File: src/rtl/core_seq_ctrl.sv
// core_seq_ctrl - instruction sequencer for the TOY core.
//
// Fetches 16-bit instructions over a req/ack memory port, decodes them,
// drives the register-file read/write ports, sequences the shared ALU
// (registered inputs, 1-cycle result) and resolves branches, jumps,
// loads, stores and halt.
//
// Ports:
//   clk_i, rst_i               clock, asynchronous active-low reset
//   start_i                    start at PC_RESET (only from IDLE or HALT)
//   halted_o, pc_o             halt status, current PC
//   mem_req_o/we_o/addr_o/wdata_o, mem_rdata_i, mem_ack_i
//                              memory handshake port
//   rf_ra_o, rf_rb_o, rf_rdata_a_i, rf_rdata_b_i
//                              combinational register-file reads
//   rf_we_o, rf_wa_o, rf_wdata_o
//                              register-file write (1-cycle strobe)
//   alu_op_o, alu_a_o, alu_b_o, alu_c_i
//                              ALU operands and result
//   retired_o                  retired-instruction counter, present only
//                              when CORE_SEQ_CTRL_PERF_EN is defined
module core_seq_ctrl #(
    parameter int             AW       = 8,
    parameter int             DW       = 16,
    parameter logic [AW-1:0]  PC_RESET = 8'h10
) (
    input  logic          clk_i,
    input  logic          rst_i,
    input  logic          start_i,
    output logic          halted_o,
    output logic [AW-1:0] pc_o,
    output logic          mem_req_o,
    output logic          mem_we_o,
    output logic [AW-1:0] mem_addr_o,
    output logic [DW-1:0] mem_wdata_o,
    input  logic [DW-1:0] mem_rdata_i,
    input  logic          mem_ack_i,
    output logic [3:0]    rf_ra_o,
    output logic [3:0]    rf_rb_o,
    input  logic [DW-1:0] rf_rdata_a_i,
    input  logic [DW-1:0] rf_rdata_b_i,
    output logic          rf_we_o,
    output logic [3:0]    rf_wa_o,
    output logic [DW-1:0] rf_wdata_o,
    output logic [2:0]    alu_op_o,
    output logic [DW-1:0] alu_a_o,
    output logic [DW-1:0] alu_b_o,
    input  logic [DW-1:0] alu_c_i
`ifdef CORE_SEQ_CTRL_PERF_EN
    ,
    output logic [31:0]   retired_o
`endif
);

    typedef enum logic [2:0] {
        IDLE, FETCH, DECODE, EXEC, WB, MEM, HALT
    } state_t;

    state_t        state_q, state_d;
    logic [AW-1:0] pc_q, pc_d;
    logic [DW-1:0] ir_q, ir_d;
    logic [AW-1:0] maddr_q, maddr_d;
    logic [DW-1:0] mwdata_q, mwdata_d;

    logic [3:0] op, fd, fs, ft;
    logic [7:0] faddr;
    logic       rd_sel;
    logic       rf_span;

    assign op    = ir_q[15:12];
    assign fd    = ir_q[11:8];
    assign fs    = ir_q[7:4];
    assign ft    = ir_q[3:0];
    assign faddr = ir_q[7:0];

    // Port A reads R[d] for ops that consume it. Op B is included because its
    // store data is R[d] and its source field s is otherwise unused.
    assign rd_sel  = (op == 4'h9) || (op == 4'hB) || (op == 4'hC) ||
                     (op == 4'hD) || (op == 4'hE);
    assign rf_span = (state_q == DECODE) || (state_q == EXEC) ||
                     (state_q == WB) || (state_q == MEM);

    assign rf_ra_o  = rf_span ? (rd_sel ? fd : fs) : 4'h0;
    assign rf_rb_o  = rf_span ? ft : 4'h0;
    assign halted_o = (state_q == HALT);
    assign pc_o     = pc_q;

    always_ff @(posedge clk_i or negedge rst_i) begin
        if (!rst_i) begin
            state_q  <= IDLE;
            pc_q     <= PC_RESET;
            ir_q     <= '0;
            maddr_q  <= '0;
            mwdata_q <= '0;
        end else begin
            state_q  <= state_d;
            pc_q     <= pc_d;
            ir_q     <= ir_d;
            maddr_q  <= maddr_d;
            mwdata_q <= mwdata_d;
        end
    end

    always_comb begin
        state_d     = state_q;
        pc_d        = pc_q;
        ir_d        = ir_q;
        maddr_d     = maddr_q;
        mwdata_d    = mwdata_q;
        mem_req_o   = 1'b0;
        mem_we_o    = 1'b0;
        mem_addr_o  = '0;
        mem_wdata_o = '0;
        rf_we_o     = 1'b0;
        rf_wa_o     = '0;
        rf_wdata_o  = '0;
        alu_op_o    = '0;
        alu_a_o     = '0;
        alu_b_o     = '0;

        case (state_q)
            IDLE, HALT: begin
                if (start_i) begin
                    pc_d    = PC_RESET;
                    state_d = FETCH;
                end
            end
            FETCH: begin
                mem_req_o  = 1'b1;
                mem_addr_o = pc_q;
                if (mem_ack_i) begin
                    ir_d    = mem_rdata_i;
                    pc_d    = pc_q + AW'(1);
                    state_d = DECODE;
                end
            end
            DECODE: begin
                case (op)
                    4'h0: state_d = HALT;
                    4'h1, 4'h2, 4'h3, 4'h4, 4'h5, 4'h6, 4'h7: state_d = EXEC;
                    4'h8, 4'h9: begin
                        // Address and store data are captured here so they
                        // stay stable for the whole memory handshake.
                        maddr_d  = AW'(faddr);
                        mwdata_d = (op == 4'h9) ? rf_rdata_a_i : '0;
                        state_d  = MEM;
                    end
                    4'hA, 4'hB: begin
                        maddr_d  = AW'(rf_rdata_b_i[7:0]);
                        mwdata_d = (op == 4'hB) ? rf_rdata_a_i : '0;
                        state_d  = MEM;
                    end
                    4'hC: begin
                        if (rf_rdata_a_i == '0) pc_d = AW'(faddr);
                        state_d = FETCH;
                    end
                    4'hD: begin
                        if (!rf_rdata_a_i[DW-1] && (rf_rdata_a_i != '0))
                            pc_d = AW'(faddr);
                        state_d = FETCH;
                    end
                    4'hE: begin
                        pc_d    = AW'(rf_rdata_a_i[7:0]);
                        state_d = FETCH;
                    end
                    default: begin
                        // Jump-and-link: pc_q already points past this word.
                        rf_we_o    = (fd != 4'h0);
                        rf_wa_o    = fd;
                        rf_wdata_o = DW'(pc_q);
                        pc_d       = AW'(faddr);
                        state_d    = FETCH;
                    end
                endcase
            end
            EXEC: begin
                alu_op_o = (op == 4'h7) ? 3'd7 : (op[2:0] - 3'd1);
                alu_a_o  = rf_rdata_a_i;
                alu_b_o  = (op == 4'h7) ? DW'(faddr) : rf_rdata_b_i;
                state_d  = WB;
            end
            WB: begin
                rf_we_o    = (fd != 4'h0);
                rf_wa_o    = fd;
                rf_wdata_o = alu_c_i;
                state_d    = FETCH;
            end
            MEM: begin
                mem_req_o   = 1'b1;
                mem_we_o    = op[0];
                mem_addr_o  = maddr_q;
                mem_wdata_o = mwdata_q;
                if (mem_ack_i) begin
                    if (!op[0]) begin
                        rf_we_o    = (fd != 4'h0);
                        rf_wa_o    = fd;
                        rf_wdata_o = mem_rdata_i;
                    end
                    state_d = FETCH;
                end
            end
            default: state_d = IDLE;
        endcase
    end

`ifdef CORE_SEQ_CTRL_PERF_EN
    logic retire;
    assign retire = (state_q == WB) ||
                    ((state_q == MEM) && mem_ack_i) ||
                    ((state_q == DECODE) && (op >= 4'hC));

    always_ff @(posedge clk_i or negedge rst_i) begin
        if (!rst_i)      retired_o <= '0;
        else if (retire) retired_o <= retired_o + 32'd1;
    end
`endif

endmodule

File: config.mk
export PLATFORM = ihp-sg13g2
export DESIGN_NAME = core_seq_ctrl
export DESIGN_NICKNAME = d
export VERILOG_FILES = /design/src/rtl/core_seq_ctrl.sv
export SDC_FILE = /design/constraint.sdc
export NUM_CORES = 1
export LEC_CHECK = 0
export BUFFER_PORTS_ARGS = -buffer_cell sg13g2_buf_2
export CORE_ASPECT_RATIO = 1.2
export CORE_MARGIN = 24
export CORE_UTILIZATION = 50
export DETAILED_ROUTE_END_ITERATION = 12
export PLACE_DENSITY = 0.85
export SLEW_MARGIN = 0
export SYNTH_ARGS = -nofsm -noshare
export SYNTH_HDL_FRONTEND = slang
export SYNTH_SLANG_ARGS = --single-unit
File: constraint.sdc
create_clock -name clk_i -period 1.4 [get_ports clk_i]
set_clock_uncertainty 0.15 [all_clocks]
set_input_delay 0.14 -clock clk_i [delete_from_list [all_inputs] [get_ports clk_i]]
set_output_delay 0.14 -clock clk_i [all_outputs]
set_load 0.05 [all_outputs]
==> impl_results.md, run 1 <==
* Remaining antenna violation count at 0
* Detailed Route WL at 29.5 mm
* Fillers at 280
* Crit share post-route at 122%
* Failing checks: negative setup slack
* All-Layer GR Usage at 13.3%
* Sw frac at a little over two fifths
* YS warnings at 1
* Metal2 Usage GRT at 35.3%
* Setup violations, final at 112
* Largest cells by area after synthesis: dfrbpq_1, nand2_1, o21ai_1
* Tapcells at 0
* Setup CP Type: register to output port
* RD Place Congestion at 0.606
* Num CTS Buffers at 9
* Synth cell count leaders: nand2_1, o21ai_1, and2_1, dfrbpq_1, a21oi_1
* Max-Slew Margin vs Limit at 88.7%
* Register area at roughly 2500 sq um
* Pwr/cell area at between 900 and 1000 nW/um^2
* Worst Path Required at 1110 ps
* Share of cells above drive strength 1 at between 40 and 50%
* DIE WIDTH at roughly 150 um
* Worst-path maximum fanout at 5
* Vias per cell at approximately 7.1
* Placed Cells at between 600 and 700
* Final Max Slew Viols at 0
* Total number of vias at 5,328
* DIE AREA at 25,800 sq um
* Data arrival, critical path at 1410 ps
* Initial antenna violation count at 0
* Cell Count, Final, Fillers Out at 750
* Power Total at ~0.01 W
* Leak Pwr at 227 nW
* FMAX at between 0.5 and 0.6 GHz
* 1st-iter DRT viols at 614
* Worst Hold Class: input port to register
* Largest net degree at the start of global routing at 9
* #FFs+latches synth at 51
* Max IR drop VDD at 12.7 mV
* Startpoint type of the worst setup path: register
* DRT Pass-1 Iters at 5
* CTS tree: built
* Register area share after synthesis at 39.5%
* Critical path endpoint category: output port
* First-pass GRT wire length at 36.9 mm
* Multi-input logic area at 3590 sq um
* Final Hold Viols at 0
* Antenna Cells at 0
* Worst slew pin tran at 284 ps
* Post-Place Worst Slack at -65.6 ps
* Row count at 31
* Drt drc at 0
* Sequential share of power at 34.0%
* Period minus WS final at 1700 ps
* NumNets Final at 815
* CORE AREA at ~12,000 sq um
* RSZ-0062 raised after global routing: yes
* Vias in the first global route at 4,585
* Clk sink count at 51
* Internal at between 0.005 and 0.006 W
* Syn nets at 524
* Starting Density at a little over half
* Switching power at 0.00431 W
* Die Y-Extent at 171 um
* Clk root buf: buf_4
* Max_cap viols at 0
* Final worst setup slack at -302 ps
* Core Util, Final at 90.9%
* Status: finished, violations left
* Top Usage Layer GRT: Metal2
* Area of the mapped netlist at 6320 sq um
* Clock power frac at 6.2%
* Layout area overhead at 72.3%
* HPWL Detailed at ~16 mm
* Top_reg_cell synth: dfrbpq_1
* H-tree Lvls at 3
* CTS max path bufs at 2
* IO Pins at 167
* Total gr overflow at 0
* Synth top area share at between 30% and 40%
* GRT Metal4 Usage at 2.75%
* Synth unique cells at 33
* Clock Latency Late Sink at 250 ps
* Reg clk slew, reported paths at about 50 ps
* Combinational share of power at 59.8%
* Metal3 Track Usage GR at 17.6%
* Port buffer count at 166
* Avg Cell Area, Syn at 13.9 sq um
* Max-fanout violation count at 0
* Area leader, netlist: dfrbpq_1
* Syn Inst Count at 456
* Most frequent cell after synthesis: nand2_1
* WL per Instance at 39.3 um
[what timing repair did]
action | in CTS | in global routing
setup buffers | 33 | 23
endpoints found under the hold margin | 27 | 1
resized for setup | 189 | 123
setup endpoints to repair | 91 | 136
hold buffers | 26 | 1
pin swaps | 25 | 55
[power groups by stage]
stage	sequential [W]	clock [W]	combinational, W
finish	0.00347	0.000629	0.00610
global route	0.00352	0.000677	0.00633
CTS	0.00338	0.000581	0.00487
detailed placement	0.00342	0	0.00391
global placement	0.00340	0	0.00382
floorplan	0.00332	0	0.00278
[final timing paths]
kind	startpoint	end	slack [ps]	cells past startpoint
max	state_q[1]$_DFFE_PN0P_	rf_wdata_o[13]	-300	8
min	rf_rdata_b_i[6]	maddr_q[6]$_DFFE_PN0P_	40	4
max reg2reg	state_q[1]$_DFFE_PN0P_	pc_o[1]$_DFFE_PN0P_	-200	10
min reg2reg	maddr_q[1]$_DFFE_PN0P_	maddr_q[1]$_DFFE_PN0P_	150	2
max in group asynchronous	rst_i	ir_q[4]$_DFFE_PN0P_	270	4
min in group asynchronous	rst_i	pc_o[5]$_DFFE_PN0P_	390	2
[sequential cells by signal (all words and copies together) (netlist names)]
register  cells
state_q       3
mwdata_q     16
ir_q         16
pc_o          8
maddr_q       8
[layer usage]
metal / vias up / wire, um
Metal4: 16 / 4860
Metal2: 2545 / 13800
Metal3: 603 / 10700
Metal1: 2164 / -
Metal5: - / 108
[metrics by stage]
stage	setup TNS, ps	hold WS [ps]	cell area (sq um)
CTS	-2910	5.77	9990
detailed placement	-331	126	8040
global route	-21170	29.0	10900
finish	-14780	37.2	10900
global placement	-20.7	120	8040
floorplan	-300	85.6	6320
[area by class of cell]
type                    instances  share of cell area [%]
inverters                      20                    1.17
clock buffers                   9                    1.20
repair buffers                315                    41.4
flip-flops and latches         51                    23.1
multi-input cells             350                    33.0
clock inverters                 5                   0.250
[layout by cell type (no fill, tap or decap), drive strengths merged]
master,instances
buf,297
nand2,101
o21ai,57
and2,53
dfrbpq,51
dlygate4sd3,27
inv,25
a21oi,24
mux2,23
a22oi,22
nor2,17
nand2b,13
nor4,10
nor3,6
nor2b,6
nand3,4
nand4,2
a221oi,2
xnor2,2
nand3b,2
and3,2
and4,1
or3,1
a21o,1
or2,1
[critical path, stage by stage, from the launching register on]
cell      delay, ps
dfrbpq_2        210
nand2b_2        160
buf_8           110
nor3_2          190
buf_8           140
buf_1            90
a22oi_1          80
inv_1            80
buf_8           100
[logic make-up (layout without fill, tap and decap cells)]
kind of cell    count (synthesis)  in the layout  synth area share (%)
compound gates                106            106                  16.1
xor+xnor                        2              2                 0.459
mux                            23             23                  6.60
simple gates                  219            219                  29.5
buf+inv                        55            349                  7.83
flops                          51             51                  39.5
Power figures use the tool's default switching activity.
==> run 2, diff against run 1 <==
--- a/config.mk
+++ b/config.mk
@@ -5,6 +5,7 @@
 export SDC_FILE = /design/constraint.sdc
 export NUM_CORES = 1
 export LEC_CHECK = 0
+export ABC_AREA = 1
 export BUFFER_PORTS_ARGS = -buffer_cell sg13g2_buf_2
 export CORE_ASPECT_RATIO = 1.2
 export CORE_MARGIN = 24
==> run 2 against run 1 <==
Power fell by 1.4%. Sequential power fell by 3%. The flow still finishes with violations (negative setup slack). Setup slack worse by 160 ps. Area after synthesis is 0.80% lower. Largest cell class unchanged.
==> impl_results.md, run 2 <==
* Port buffer count at 166 (unchanged)
* Clk sink count at 51 (unchanged)
* First-pass GRT wire length at 37.9 mm (was 36.9 mm)
* Worst-path maximum fanout at 2 (was 5)
* Crit share post-route at 133% (was 122%)
* Top Registers: ir_q (16), mwdata_q (16) (unchanged)
* Period minus WS final at 1870 ps (was 1700 ps)
* Failing checks: negative setup slack (unchanged)
* CTS tree: built (unchanged)
* DIE WIDTH at 150 um (was 151 um)
* Syn nets at 579 (was 524)
* Die Y-Extent at 171 um (about the same)
* Reg clk slew, reported paths at 50 ps (about the same)
* WL per Instance at 40.9 um (was 39.3 um)
* Share of cells above drive strength 1 at 43.4% (was 43.3%)
* Final Max Slew Viols at 0 (unchanged)
* Most frequent cells in the layout: buf_2, o21ai_1, buf_8, nand2_1, inv_1 (was buf_2, buf_8, nand2_1, buf_1, o21ai_1)
* Pwr/cell area at 892 nW/um^2 (was 937 nW/um^2)
* Power Total at 0.0101 W (was 0.0102 W)
* Worst Path Required at 1370 ps (was 1110 ps)
* CTS max path bufs at 2 (unchanged)
* Setup violations, final at 135 (was 112)
* Detailed Route WL at 33.9 mm (was 29.5 mm)
* Placed instance area at 8190 sq um (was 8040 sq um)
* IO Pins at 167 (unchanged)
* DRT Pass-1 Iters at 5 (unchanged)
* Worst Hold Class: input port to register (unchanged)
* H-tree Lvls at 3 (unchanged)
* Final Hold Viols at 0 (unchanged)
* Synth top area share at 39.8% (was 39.5%)
* #FFs+latches synth at 51 (unchanged)
* 1st-iter DRT viols at 1,013 (was 614)
* Clock Latency Late Sink at 260 ps (was 250 ps)
* Max_cap viols at 0 (unchanged)
* Max IR drop VDD at 12.2 mV (was 12.7 mV)
* Largest cells by area after synthesis: dfrbpq_1, o21ai_1, nand2_1 (was dfrbpq_1, nand2_1, o21ai_1)
* Row count at 31 (unchanged)
* Largest net degree at the start of global routing at 9 (unchanged)
* CORE AREA at 12,000 sq um (unchanged)
* Max-Slew Margin vs Limit at 88.0% (was 88.7%)
* YS warnings at 1 (unchanged)
* Antenna Cells at 0 (unchanged)
* Area leader, netlist: dfrbpq_1 (unchanged)
* DIE AREA at 25,600 sq um (was 25,800 sq um)
* Critical path endpoint category: register (was output port)
* Max-fanout violation count at 0 (unchanged)
* Register area share after synthesis at 39.8% (was 39.5%)
* NumNets Final at 890 (was 815)
* Vias in the first global route at 4,787 (was 4,585)
* Tapcells at 0 (unchanged)
* Design Area, Final at 11,300 sq um (was 10,900 sq um)
* Layout area overhead at 79.8% (was 72.3%)
* Area of the mapped netlist at 6270 sq um (was 6320 sq um)
* Initial antenna violation count at 0 (unchanged)
* HPWL Detailed at 16.8 mm (was 16.4 mm)
* Final worst setup slack at -465 ps (was -302 ps)
* Avg Cell Area, Syn at 12.3 sq um (was 13.9 sq um)
* Synth cell count leaders: nand2_1, o21ai_1, inv_1, nor2_1, dfrbpq_1 (was nand2_1, o21ai_1, and2_1, dfrbpq_1, a21oi_1)
* Num CTS Buffers at 9 (unchanged)
* Leak Pwr at 217 nW (was 227 nW)
* Startpoint type of the worst setup path: register (unchanged)
* Starting Density at 52.4% (was 52.8%)
* RSZ-0062 raised after global routing: yes (unchanged)
* Top_reg_cell synth: dfrbpq_1 (unchanged)
* RD Place Congestion at 0.599 (was 0.606)
* Setup CP Type: register to register (was register to output port)
* All-Layer GR Usage at 13.6% (was 13.3%)
* Clk root buf: buf_4 (unchanged)
* Total number of vias at 5,961 (was 5,328)
* Drt drc at 0 (unchanged)
* Vias per cell at 7.21 (was 7.10)
* Status: finished, violations left (unchanged)
* FMAX at 0.536 GHz (was 0.588 GHz)
* Most frequent cell after synthesis: nand2_1 (unchanged)
* Remaining antenna violation count at 0 (unchanged)
* Total gr overflow at 0 (unchanged)
* Synth unique cells at 24 (was 33)
* Fillers at 213 (was 280)
* Most common cell after layout, fill and taps aside: buf_2 (unchanged)
* Worst slew pin tran at 300 ps (was 284 ps)
* Syn Inst Count at 511 (was 456)
* Data arrival, critical path at 1840 ps (was 1410 ps)
==> run 2: metal layers <==
| layer | vias to the layer above | global-route usage, % | routed length (um) |
|---|---|---|---|
| Metal1 | 2314 | - | - |
| Metal2 | 2747 | 36.8 | 13900 |
| Metal3 | 858 | 18.1 | 12800 |
| Metal4 | 42 | 1.72 | 6940 |
| Metal5 | - | 0 | 159 |
==> run 2: final cells by class <==
| cell class | count | area (sq um) | share of cell area [%] |
|---|---|---|---|
| Sequential cell | 51 | 2510 | 22.2 |
| Timing Repair Buffer | 325 | 4660 | 41.3 |
| Clock buffer | 11 | 145 | 1.29 |
| Multi-Input combinational cell | 360 | 3480 | 30.9 |
| Inverter | 75 | 461 | 4.09 |
| Clock inverter | 5 | 27.2 | 0.241 |
==> run 2: path summary, 6_finish.rpt <==
path,slack [ps],endpoint,cells after the start,start
setup / recovery,-470,state_q[0]$_DFFE_PN0P_,16,state_q[2]$_DFFE_PN0P_
hold / removal,60,state_q[0]$_DFFE_PN0P_,4,mem_ack_i
setup reg to reg,-470,state_q[0]$_DFFE_PN0P_,16,state_q[2]$_DFFE_PN0P_
hold reg to reg,170,mwdata_q[14]$_DFFE_PN0P_,2,mwdata_q[14]$_DFFE_PN0P_
max in group asynchronous,230,pc_o[4]$_DFFE_PN1P_,4,rst_i
min in group asynchronous,350,ir_q[0]$_DFFE_PN0P_,2,rst_i
==> run 2: critical path, stage by stage, from the launching register on <==
cell	delay, ps
dfrbpq_2	220
buf_8	90
nor2_2	70
buf_1	90
buf_1	70
buf_1	80
buf_1	70
buf_1	100
buf_2	90
buf_1	80
buf_1	80
buf_1	80
buf_1	70
buf_1	80
nand2_1	80
o21ai_1	150
o21ai_1	110
==> run 2: report_power, final <==
| part | total [W] | internal, W | switching [W] |
|---|---|---|---|
| Clock | 0.000682 | 0.000266 | 0.000416 |
| Combinational | 0.00600 | 0.00234 | 0.00367 |
| Sequential | 0.00337 | 0.00291 | 0.000466 |
| Total | 0.0101 | 0.00551 | 0.00455 |
==> run 2: stage by stage <==
step | hold WS, ps | setup WS (ps) | std cells | utilization, % | setup TNS, ps
2_1_floorplan | 87.0 | -142 | 511 | - | -1700
3_3_place_gp | 126 | 1.76 | 716 | 68.3 | 0
3_5_place_dp | 131 | -83.4 | 716 | 68.3 | -540
4_1_cts | 18.0 | -201 | 804 | 85.5 | -9740
5_1_grt | 58.6 | -497 | 827 | 94.1 | -34980
6_report | 63.8 | -465 | 827 | 94.1 | -26540
==> run 2: repair_timing <==
| item | CTS | global route |
|---|---|---|
| setup buffers | 34 | 27 |
| hold buffers | 39 | 0 |
| endpoints found under the setup margin | 82 | 122 |
| pin swaps | 15 | 27 |
| gates resized for setup | 167 | 143 |
| endpoints found under the hold margin | 42 | 0 |
==> run 2: logic make-up (layout without fill, tap and decap cells) <==
kind of cell | Yosys count | after routing | share of synthesized area [%]
DFF | 51 | 51 | 39.8
and+or+nand+nor | 213 | 213 | 28.0
AOI/OAI and AO/OA | 146 | 146 | 21.5
xor gates and xnor gates | 1 | 1 | 0.231
buffers and inverters | 100 | 416 | 10.4
==> run 3, diff against run 2 <==
--- a/config.mk
+++ b/config.mk
@@ -12,6 +12,7 @@
 export CORE_UTILIZATION = 50
 export DETAILED_ROUTE_END_ITERATION = 12
 export PLACE_DENSITY = 0.85
+export SKIP_LAST_GASP = 1
 export SLEW_MARGIN = 0
 export SYNTH_ARGS = -nofsm -noshare
 export SYNTH_HDL_FRONTEND = slang
==> run 3 against run 2 <==
The flow still finishes with violations (negative setup slack). Hold slack better by 14 ps. Final area down 2.6%. Combinational power down 5.5%. First-iteration DRC count down 25%. Non-clock buffer count down 10. Sequential power about the same. Critical path depth down 1. Critical endpoint unchanged.
==> impl_results.md, run 3 (same netlist as run 2, synthesis figures left out) <==
* Top Registers: ir_q (16), mwdata_q (16) (unchanged)
* Layout area overhead at 75.1% (was 79.8%)
* Data arrival, critical path at 1720 ps (was 1840 ps)
* Worst r2r src: state_q[2]$_DFFE_PN0P_ (unchanged)
* Placed Cells at 716 (unchanged)
* Setup TNS at -18,710 ps (was -26,540 ps)
* Die Y-Extent at 171 um (unchanged)
* Drt drc at 0 (unchanged)
* Register area at 2510 sq um (unchanged)
* DIE WIDTH at 150 um (unchanged)
* R2r setup slk at -350 ps (was -470 ps)
* Critical path endpoint category: register (unchanged)
* Total number of vias at 5,774 (was 5,961)
* Row count at 31 (unchanged)
* CORE AREA at 12,000 sq um (unchanged)
* Remaining antenna violation count at 0 (unchanged)
* Period minus WS final at 1750 ps (was 1870 ps)
* All-Layer GR Usage at 13.3% (was 13.6%)
* 1st-iter DRT viols at 759 (was 1,013)
* Max_cap viols at 0 (unchanged)
* Setup CP Type: register to register (unchanged)
* R2r worst-path depth at 15 (was 16)
* Status: finished, violations left (unchanged)
* Worst Hold Class: input port to register (unchanged)
* Worst-path maximum fanout at 4 (was 2)
* Final worst setup slack at -352 ps (was -465 ps)
* Critical path startpoint: state_q[2]$_DFFE_PN0P_ (unchanged)
* Cell Count, Final, Fillers Out at 817 (was 827)
* IO Pins at 167 (unchanged)
* Multi-input logic area at 3430 sq um (was 3480 sq um)
* Starting Density at 52.4% (unchanged)
* Most common cell after layout, fill and taps aside: buf_2 (unchanged)
* Post-Place Worst Slack at -83.4 ps (unchanged)
* Fillers at 237 (was 213)
* HPWL Detailed at 16.8 mm (unchanged)
* Total gr overflow at 0 (unchanged)
* DIE AREA at 25,600 sq um (unchanged)
* Worst slew pin tran at 285 ps (was 300 ps)
* Detailed Route WL at 31.0 mm (was 33.9 mm)
* H-tree Lvls at 3 (unchanged)
* Clk root buf: buf_4 (unchanged)
* Initial antenna violation count at 0 (unchanged)
* Crit share post-route at 125% (was 133%)
* Clk sink count at 51 (unchanged)
* Vias per cell at 7.07 (was 7.21)
* Pwr/cell area at 881 nW/um^2 (was 892 nW/um^2)
* Max-Slew Margin vs Limit at 88.6% (was 88.0%)
* Leak Pwr at 227 nW (was 217 nW)
* Max-fanout violation count at 0 (unchanged)
* Largest net degree at the start of global routing at 9 (unchanged)
* Hold Slack at 77.4 ps (was 63.8 ps)
* Num CTS Buffers at 9 (unchanged)
* NumNets Final at 880 (was 890)
* Worst Path Required at 1370 ps (about the same)
* WL per Instance at 37.9 um (was 40.9 um)
* Final Hold Viols at 0 (unchanged)
* FMAX at 0.571 GHz (was 0.536 GHz)
* RSZ-0062 raised after global routing: yes (unchanged)
* CTS max path bufs at 2 (unchanged)
* RD Place Congestion at 0.599 (unchanged)
* DRT Pass-1 Iters at 5 (unchanged)
* Setup violations, final at 105 (was 135)
* Clock Latency Late Sink at 260 ps (about the same)
* Tapcells at 0 (unchanged)
* Port buffer count at 166 (unchanged)
* Antenna Cells at 0 (unchanged)
* Final Max Slew Viols at 0 (unchanged)
* Startpoint type of the worst setup path: register (unchanged)
* Most frequent cells in the layout: buf_2, nand2_1, o21ai_1, buf_8, inv_1 (was buf_2, o21ai_1, buf_8, nand2_1, inv_1)
* Vias in the first global route at 4,745 (was 4,787)
* First-pass GRT wire length at 37.3 mm (was 37.9 mm)
* Share of cells above drive strength 1 at 40.6% (was 43.4%)
* Max IR drop VDD at 17.4 mV (was 12.2 mV)
* Power Total at 0.00968 W (was 0.0101 W)
* CTS tree: built (unchanged)
* Failing checks: negative setup slack (unchanged)
* R2r endpoint: state_q[0]$_DFFE_PN0P_ (unchanged)
* Reg clk slew, reported paths at 50 ps (about the same)
* CP endpoint: state_q[0]$_DFFE_PN0P_ (unchanged)
[run 3: cell type report]
| type | instances | share of cell area [%] |
|---|---|---|
| repair buffers | 315 | 40.2 |
| clock buffers | 11 | 1.32 |
| inverters | 75 | 4.18 |
| clock inverters | 5 | 0.248 |
| multi-input cells | 360 | 31.3 |
| flip-flops and latches | 51 | 22.8 |
[run 3: critical path, cell delays in order, from the launching register on]
cell and delay, ps:
dfrbpq_2 210, buf_2 90, nor2_2 110, buf_1 100
buf_1 90, buf_1 100, buf_1 80, buf_1 80
buf_1 80, buf_1 80, buf_1 80, buf_1 70
buf_1 60, nand2_1 50, o21ai_1 120, o21ai_1 90
[run 3: metrics by stage]
step | cell area (sq um) | util, %
floorplan | 6350 | -
detailed placement | 8190 | 68.3
global route | 11000 | 91.7
CTS | 10200 | 85.0
finish | 11000 | 91.7
global placement | 8190 | 68.3
[run 3: how the worst min path moves through the flow]
stage | start | end | cells after the start
6_report | mem_ack_i | state_q[0]$_DFFE_PN0P_ | 4
3_3_place_gp | mwdata_q[0]$_DFFE_PN0P_ | mwdata_q[0]$_DFFE_PN0P_ | 2
3_5_place_dp | mwdata_q[15]$_DFFE_PN0P_ | mwdata_q[15]$_DFFE_PN0P_ | 2
5_1_grt | mem_ack_i | state_q[0]$_DFFE_PN0P_ | 4
2_1_floorplan | rst_i | ir_q[0]$_DFFE_PN0P_ | 0
4_1_cts | mem_ack_i | state_q[0]$_DFFE_PN0P_ | 4
[run 3: timing repair]
item	in CTS	in global routing
gates resized for setup	156	113
setup endpoints to repair	82	116
hold buffers	39	0
hold endpoints to repair	42	0
pin swaps	13	34
setup buffers	34	18
cloned	0	0
[run 3: power by group]
group,switching [W],internal (W),total [W]
Sequential,0.000447,0.00291,0.00336
Clock,0.000387,0.000265,0.000652
Combinational,0.00349,0.00218,0.00567
Total,0.00432,0.00536,0.00968
[run 3: per-layer routing]
metal	wire (um)	share of wire (%)	track usage, %	vias up
Metal4	6010	19	1.66	36
Metal1	-	-	-	2294
Metal3	11700	38	17.9	761
Metal2	13200	43	35.9	2683
Metal5	140	0.45	0	-
